[config.mk]
export PLATFORM = asap7
export DESIGN_NAME = switch_conditioner
export DESIGN_NICKNAME = d
export VERILOG_FILES = /design/src/rtl/switch_conditioner.sv
export SDC_FILE = /design/constraint.sdc
export NUM_CORES = 1
export LEC_CHECK = 0
export BUFFER_PORTS_ARGS = -buffer_cell BUFx2_ASAP7_75t_R
export CAP_MARGIN = 20
export CORE_MARGIN = 1.5
export CORE_UTILIZATION = 40
export CORNER = TC
export DETAILED_ROUTE_END_ITERATION = 8
export GPL_TIMING_DRIVEN = 0
export SLEW_MARGIN = 20
export SYNTH_ARGS = -nofsm -noshare
export SYNTH_HDL_FRONTEND = slang
export SYNTH_SLANG_ARGS = --single-unit
[constraint.sdc]
# times in ps, capacitances in fF
create_clock -name CLK -period 350 [get_ports CLK]
set_input_delay 35 -clock CLK [delete_from_list [all_inputs] [get_ports CLK]]
set_output_delay 35 -clock CLK [all_outputs]
set_load 1 [all_outputs]
[src/rtl/switch_conditioner.sv]
// switch_conditioner: per-lane synchroniser, debouncer and press/release/long-press pulse generator
// feeding clean levels and single-cycle events to the LFSR block.
module switch_conditioner #(
    parameter int NUM_SW            = 2,
    parameter int SYNC_STAGES       = 2,
    parameter int DEBOUNCE_CYCLES   = 250000,
    parameter int LONG_PRESS_CYCLES = 25000000,
    parameter bit PRESS_LEVEL       = 1'b1
) (
    input  logic              CLK,
    input  logic              RST_N,
    input  logic [NUM_SW-1:0] i_sw,
    output logic [NUM_SW-1:0] o_level,
    output logic [NUM_SW-1:0] o_press,
    output logic [NUM_SW-1:0] o_release,
    output logic [NUM_SW-1:0] o_long
);
    localparam int DW = $clog2(DEBOUNCE_CYCLES) + 1;
    localparam int HW = $clog2(LONG_PRESS_CYCLES) + 1;
    localparam logic [DW-1:0] DMAX = DW'(DEBOUNCE_CYCLES);
    localparam logic [HW-1:0] HMAX = HW'(LONG_PRESS_CYCLES);
    typedef enum logic [1:0] {REL, DEB_P, PRS, DEB_R} state_t;
    for (genvar g = 0; g < NUM_SW; g++) begin : lane
        logic [SYNC_STAGES-1:0] sync_q;
        state_t                 st;
        logic [DW-1:0]          deb;
        logic [HW-1:0]          hold;
        logic                   lvl_q, prs_q, rel_q, lng_q;
        logic                   p, rel_commit;
        assign p          = sync_q[SYNC_STAGES-1] == PRESS_LEVEL;
        assign rel_commit = st == DEB_R && !p && deb == DMAX;
        assign o_level[g]   = lvl_q;
        assign o_press[g]   = prs_q;
        assign o_release[g] = rel_q;
        assign o_long[g]    = lng_q;
        always_ff @(posedge CLK or negedge RST_N)
            if (!RST_N) sync_q <= {SYNC_STAGES{~PRESS_LEVEL}};
            else        sync_q <= {sync_q[SYNC_STAGES-2:0], i_sw[g]};
        always_ff @(posedge CLK or negedge RST_N)
            if (!RST_N) begin
                st    <= REL;
                deb   <= '0;
                hold  <= '0;
                lvl_q <= 1'b0;
                prs_q <= 1'b0;
                rel_q <= 1'b0;
                lng_q <= 1'b0;
            end else begin
                prs_q <= 1'b0;
                rel_q <= 1'b0;
                lng_q <= 1'b0;
                case (st)
                    REL: if (p) begin
                        st  <= DEB_P;
                        deb <= DW'(1);
                    end
                    DEB_P: if (!p) begin
                        st  <= REL;
                        deb <= '0;
                    end else if (deb == DMAX) begin
                        st    <= PRS;
                        deb   <= '0;
                        hold  <= '0;
                        lvl_q <= 1'b1;
                        prs_q <= 1'b1;
                    end else deb <= deb + 1'b1;
                    PRS: if (!p) begin
                        st  <= DEB_R;
                        deb <= DW'(1);
                    end
                    default: if (p) begin
                        st  <= PRS;
                        deb <= '0;
                    end else if (deb == DMAX) begin
                        st    <= REL;
                        deb   <= '0;
                        lvl_q <= 1'b0;
                        rel_q <= 1'b1;
                    end else deb <= deb + 1'b1;
                endcase
                // a committing release clears the hold and outranks a coinciding long-press
                if (rel_commit) hold <= '0;
                else if ((st == PRS || st == DEB_R) && hold != HMAX) begin
                    hold  <= hold + 1'b1;
                    lng_q <= hold + 1'b1 == HMAX;
                end
            end
    end
endmodule

**After elaboration in Yosys (flattened, before gate mapping)**

Index checks and enable logic that the tools add are counted.

- Register bits after elaboration: 106
- Logic and storage cells: 136

- Bitwise gates (word level): 2
- Muxes and demuxes: 60
- Equal/unequal tests: 22
- $add $sub $neg: 4
- Reductions and logical operators: 32

Operators with widths:

| kind | number |
|---|---|
| 26-bit 2-to-1 mux | 10 |
| 19-bit 2-to-1 mux | 10 |
| 19-bit case mux with 3 select lines | 2 |
| 26-bit by 1-bit adder with 26-bit output, second input constant | 2 |
| 26-bit by 25-bit equality test with 1-bit output, second input constant | 2 |
| 26-bit by 25-bit inequality test with 1-bit output, second input constant | 2 |
| 19-bit by 1-bit adder with 19-bit output, second input constant | 2 |
| 19-bit by 18-bit equality test with 1-bit output, second input constant | 2 |
| 2-bit 2-to-1 mux | 12 |
| 1-bit 2-to-1 mux | 22 |
| 3-bit nonzero test | 6 |
| 4-bit AND reduction | 4 |
| 2-bit inequality test, second input constant | 6 |
| 2-bit case mux with 3 select lines | 2 |
| 2-bit equality test, second input constant | 4 |
| 4-bit nonzero test | 2 |
| 1-bit logical AND | 6 |
| 3-bit inequality test, second input constant | 2 |
| 3-bit AND reduction | 2 |
| 3-bit OR reduction | 2 |
| 2-bit by 1-bit equality test with 1-bit output, second input constant | 2 |
| 2-bit zero test | 2 |
| 2-bit by 1-bit inequality test with 1-bit output, second input constant | 2 |
| 1-bit case mux with 2 select lines | 2 |
| other kinds (5) | 10 |

**Longest topological paths before layout**

- Word-level depth: 6
- Depth in mapped cells: 9
- Gate-level depth less buffers: 6

**Worst setup path after synthesis**

OpenSTA, ideal clock, no wires.

- Kind: reg-to-reg
- Start: register lane[0].hold[0]
- End: register lane[0].lng_q
- Path slack: -7.9 ps
- Path buffers: 1
- Period minus slack after synthesis: 357.9 ps
- Stages on the path, launching flop included: 8
- Arrival: 333.7 ps
- Setup time: 24.2 ps
- Required time: 325.8 ps
- Cell sequence: DFFASRHQNx1 -> OR4x1 -> OR3x1 -> BUFx2 -> OR2x2 -> XOR2x2 -> AND5x1 -> AND5x1

- Longest elaborated chain between the ends: 4
- Elaborated cells on any way between the ends: 6

RTL lines:

| item | line | RTL |
|---|---|---|
| from (decl) | 27 | `logic [HW-1:0] hold;` |
| from (signal assigned) | 84 | `hold <= hold + 1'b1;` |
| 26-bit by 1-bit adder with 26-bit output / 26-bit by 25-bit inequality test with 1-bit output (equally long branches) | 85, 83 |  |
| 26-bit by 25-bit equality test with 1-bit output / 1-bit logical AND (equally long branches) | 85, 83 |  |
| 1-bit 2-to-1 mux * | 83 | `else if ((st == PRS \|\| st == DEB_R) && hold != HMAX) begin` |
| 1-bit 2-to-1 mux * | 82 | `if (rel_commit) hold <= '0;` |
| to (signal assigned) | 47 | `lng_q <= 1'b0;` |
| to (signal assigned) | 51 | `lng_q <= 1'b0;` |
| to (signal assigned) | 85 | `lng_q <= hold + 1'b1 == HMAX;` |
| to (decl) | 28 | `logic lvl_q, prs_q, rel_q, lng_q;` |

Every way passes the cells marked *; elsewhere a longest branch is shown, timed or not.
A chain may end at the register's enable or synchronous reset.

**Final worst setup path**

- Start: register lane[1].hold[19]
- End: register lane[1].hold[5]

- Longest elaborated chain between the ends: 4
- Elaborated cells on any way between the ends: 8

RTL lines:

| item | line |
|---|---|
| from (decl) | 27 |
| from (signal assigned) | 84 |
| 26-bit by 25-bit inequality test with 1-bit output * | 83 |
| 1-bit logical AND * | 83 |
| 3-bit nonzero test (no source line) / 26-bit 2-to-1 mux (equally long branches) | n/a |
| 3-bit AND reduction (no source line) / 26-bit 2-to-1 mux (equally long branches) | n/a |

Marked as above.

==> flow_summary.ini <==
[timing]
finalCritPeriodShare = 0.984
timing.fmax_ghz = 2.90
relSlewSlack = 0.570
hold_viol_final = 0
setup_viol = 0
layout_setup_ws_ps = 5.60
skew_ps = 5.57
worst_pin_slew_ps = 138
period_minus_slack_ps = 344
drv_slew = 0

[setup_path]
worstPathRequired_ps = 402
start_kind = flip-flop
crit_family = simple AND/OR/NAND/NOR gates
slowest_stage = DFFASRHQNx1
cp_max_fo = 10
end_kind = flip-flop
rrSetupSlack_ps = 6
cpMostUsedCell = BUFx3
crit_arrival_ps = 396
path_class = reg -> reg
crit_chain = BUFx3 -> OR5x1 -> INVx1 -> AND5x1 -> OA21x2 -> BUFx3 -> AO21x1 -> AO22x2
path_buf_inv = 3
cpPeakStageDelay_ps = 60

[clock_tree]
cts-htree-levels = 3
cts_max_path_buffers = 2
cts_sinks = 106
clk_pin_slew_worst_paths_ps = 30
numCtsBuffers = 9
worstSkewPairLatency_ps = 67
root_buffer = BUFx4
cts_tree = done

[logic_synthesis]
synth_most_common_cell = DFFASRHQNx1
avgSynthCellArea_um2 = 0.138
yosys_warnings = 1
async_reset_ff_frac = 1.00
yosysTopAreaCellShare = 0.442
synth_area_leader_cell = DFFASRHQNx1
ys_types = 37
ys_seq_area_frac = 0.442
ys_top_cells_by_area = DFFASRHQNx1 (44%), AO21x1 (5.6%), OR3x1 (4.2%)
ys_ff_latch = 106
synth_cells = 660
syn_area_um2 = 91.0
synth_commonest_cells = DFFASRHQNx1 (106), INVx1 (84), AO21x1 (58)
synthFlopType = DFFASRHQNx1

[place]
dp_slack_ps = -25.3
io_buffers = 11
dp.cells = 888
globalplace.congestion = 0.568
dp_hpwl_um = 1260

[floorplanning]
start_util = 0.407
dieArea_um2 = 327
fp.dieW_um = 18.1
row_count = 55
coreArea_um2 = 224
die_h_um = 18.1
pin_count = 12

[worst_hold_path]
holdCritPathClass = in -> async

[finish]
stdcell_count = 954
multi_input_area_um2 = 44.1
final_layout_size_suffix_gt1_frac = 0.261
fillCellCount = 1171
nets = 846
area_delta_synth_final_pct = 17.2
diodes = 0
utilization = 0.477
seqCellArea_um2 = 40.2

[routing]
drt_wl_total_um = 1780
drc = 0
initialDrtViolationCount = 162
dr.pass1.iters = 4
postRouteAntennaNets = 0
vias_per_cell = 7.05
vias = 6726
wire_per_inst_um = 1.87

[power]
ir_drop_mv = 2.34
finalPower_mw = 0.452
cellPowerDensity_nw_per_um2 = 4230
power.leakage_nw = 86.0

[global_routing]
grt_usage = 0.0659
groute.layer.m4.usage = 0.0108
grt_pass1_vias = 6154
use_m2 = 0.159
m3_usage = 0.138
grt_overflow = 0
grt.busiest_layer = M2
grt_pass1_wl_um = 2900
grt_max_degree = 40

[flow_run]
maxCapViolations = 0

[outcome]
status = finished, final reports clean
## layout by cell type, fill, tap and decap left out, types with 3 or more instances in the layout
cell         netlist  routed
BUFx2             32      43
OR5x1             10      10
BUFx4              0      10
AND5x1            19      19
AOI21x1            8       8
OA21x2            22      22
AND2x2            27      27
INVx1             84      84
DFFASRHQNx1      106     106
NOR3x1             6       6
AND3x1            37      37
NAND2x1           32      32
OR2x2             24      24
OAI21x1           30      30
AND4x1            13      13
OR4x1             25      24
OAI22x1            3       3
XNOR2x2            8       8
BUFx3              6      56
AO32x1            11      11
AO21x1            58      58
XOR2x2            10      10
TIEHIx1            1     106
AO22x1             6       6
NOR2x1            23      23
OR3x1             44      44
## sequential cells by signal (all words and copies together) (netlist names)
name and count:
lane.deb 38, lane.hold 52, lane.lng_q 2, lane.lvl_q 2, lane.prs_q 2, lane.rel_q 2
lane.st 4, lane.sync_q 4
## per-stage QoR
| stage | instance area (µm²) | setup TNS, ps | hold slack, ps |
|---|---|---|---|
| after floorplan | 95.6 | 0 | 13.8 |
| after global placement | 99.6 | -56.7 | 40.5 |
| after detailed placement | 101 | -67.6 | 40.7 |
| after CTS | 104 | 0 | 13.1 |
| after global routing | 107 | -0.170 | 12.2 |
| final | 107 | 0 | 13.9 |
## what timing repair did
action                                 in CTS  in global routing
setup endpoints to repair                  22                 38
endpoints found under the hold margin      31                  0
pin swaps                                   0                  5
gates resized for setup                     1                  9
hold buffers                                9                  0
gates cloned                                0                  0
setup buffers                              20                 24
## layout make-up
type | count | area share
buffer | 39 | 0.0301
clock buffer | 11 | 0.0122
clock inverter | 2 | 0.00150
inverter | 84 | 0.0344
multi-input combinational | 430 | 0.413
sequential | 106 | 0.377
tap | 110 | 0.0301
tie | 106 | 0.0435
timing repair buffer | 66 | 0.0582
## cell families (layout without fill, tap and decap cells)
logic type / count (synthesis) / count (layout) / share of synthesized area
AND/OR/NAND/NOR: 266 / 266 / 0.281
XOR/XNOR: 18 / 18 / 0.0317
AO/OA/AOI/OAI: 145 / 145 / 0.171
buffers and inverters: 123 / 202 / 0.0734
flip-flops: 106 / 106 / 0.442
other: 1 / 106 / 0.000481
adder cells (fa/ha/maj): 1 / 1 / 0.00144
## worst paths after layout
| check | start | cells after the start | end |
|---|---|---|---|
| max | lane[1].hold[19] | 8 | lane[1].hold[5] |
| min | RST_N | 4 | lane[1].hold[9] |
| max reg2reg | lane[1].hold[19] | 8 | lane[1].hold[5] |
| min reg2reg | lane[0].sync_q[0] | 1 | lane[0].sync_q[1] |
| max in group asynchronous | RST_N | 5 | lane[0].deb[0] |
| min in group CLK | i_sw[0] | 4 | lane[0].sync_q[0] |
## report_power, final
group | leakage [nW] | total, mW | switching, mW | internal [mW]
sequential | 15.2 | 0.211 | 0.00405 | 0.207
clock | 1.80 | 0.185 | 0.114 | 0.0709
combinational | 69.0 | 0.0556 | 0.0342 | 0.0213
## worst reg2reg max path: stages (launching register included)
cell and delay (ps):
DFFASRHQNx1 60, BUFx3 29, OR5x1 53, INVx1 17
AND5x1 52, OA21x2 42, BUFx3 35, AO21x1 21
AO22x2 21
## routing by layer
layer | wire length (µm) | up-vias | share of wire
M1 | - | 2559 | -
M2 | 703 | 3801 | 0.39
M3 | 913 | 336 | 0.51
M4 | 142 | 30 | 0.080
M5 | 22 | 0 | 0.012
M6 | 0 | 0 | 0
M7 | 0 | - | 0
Power figures use the tool's default switching activity.
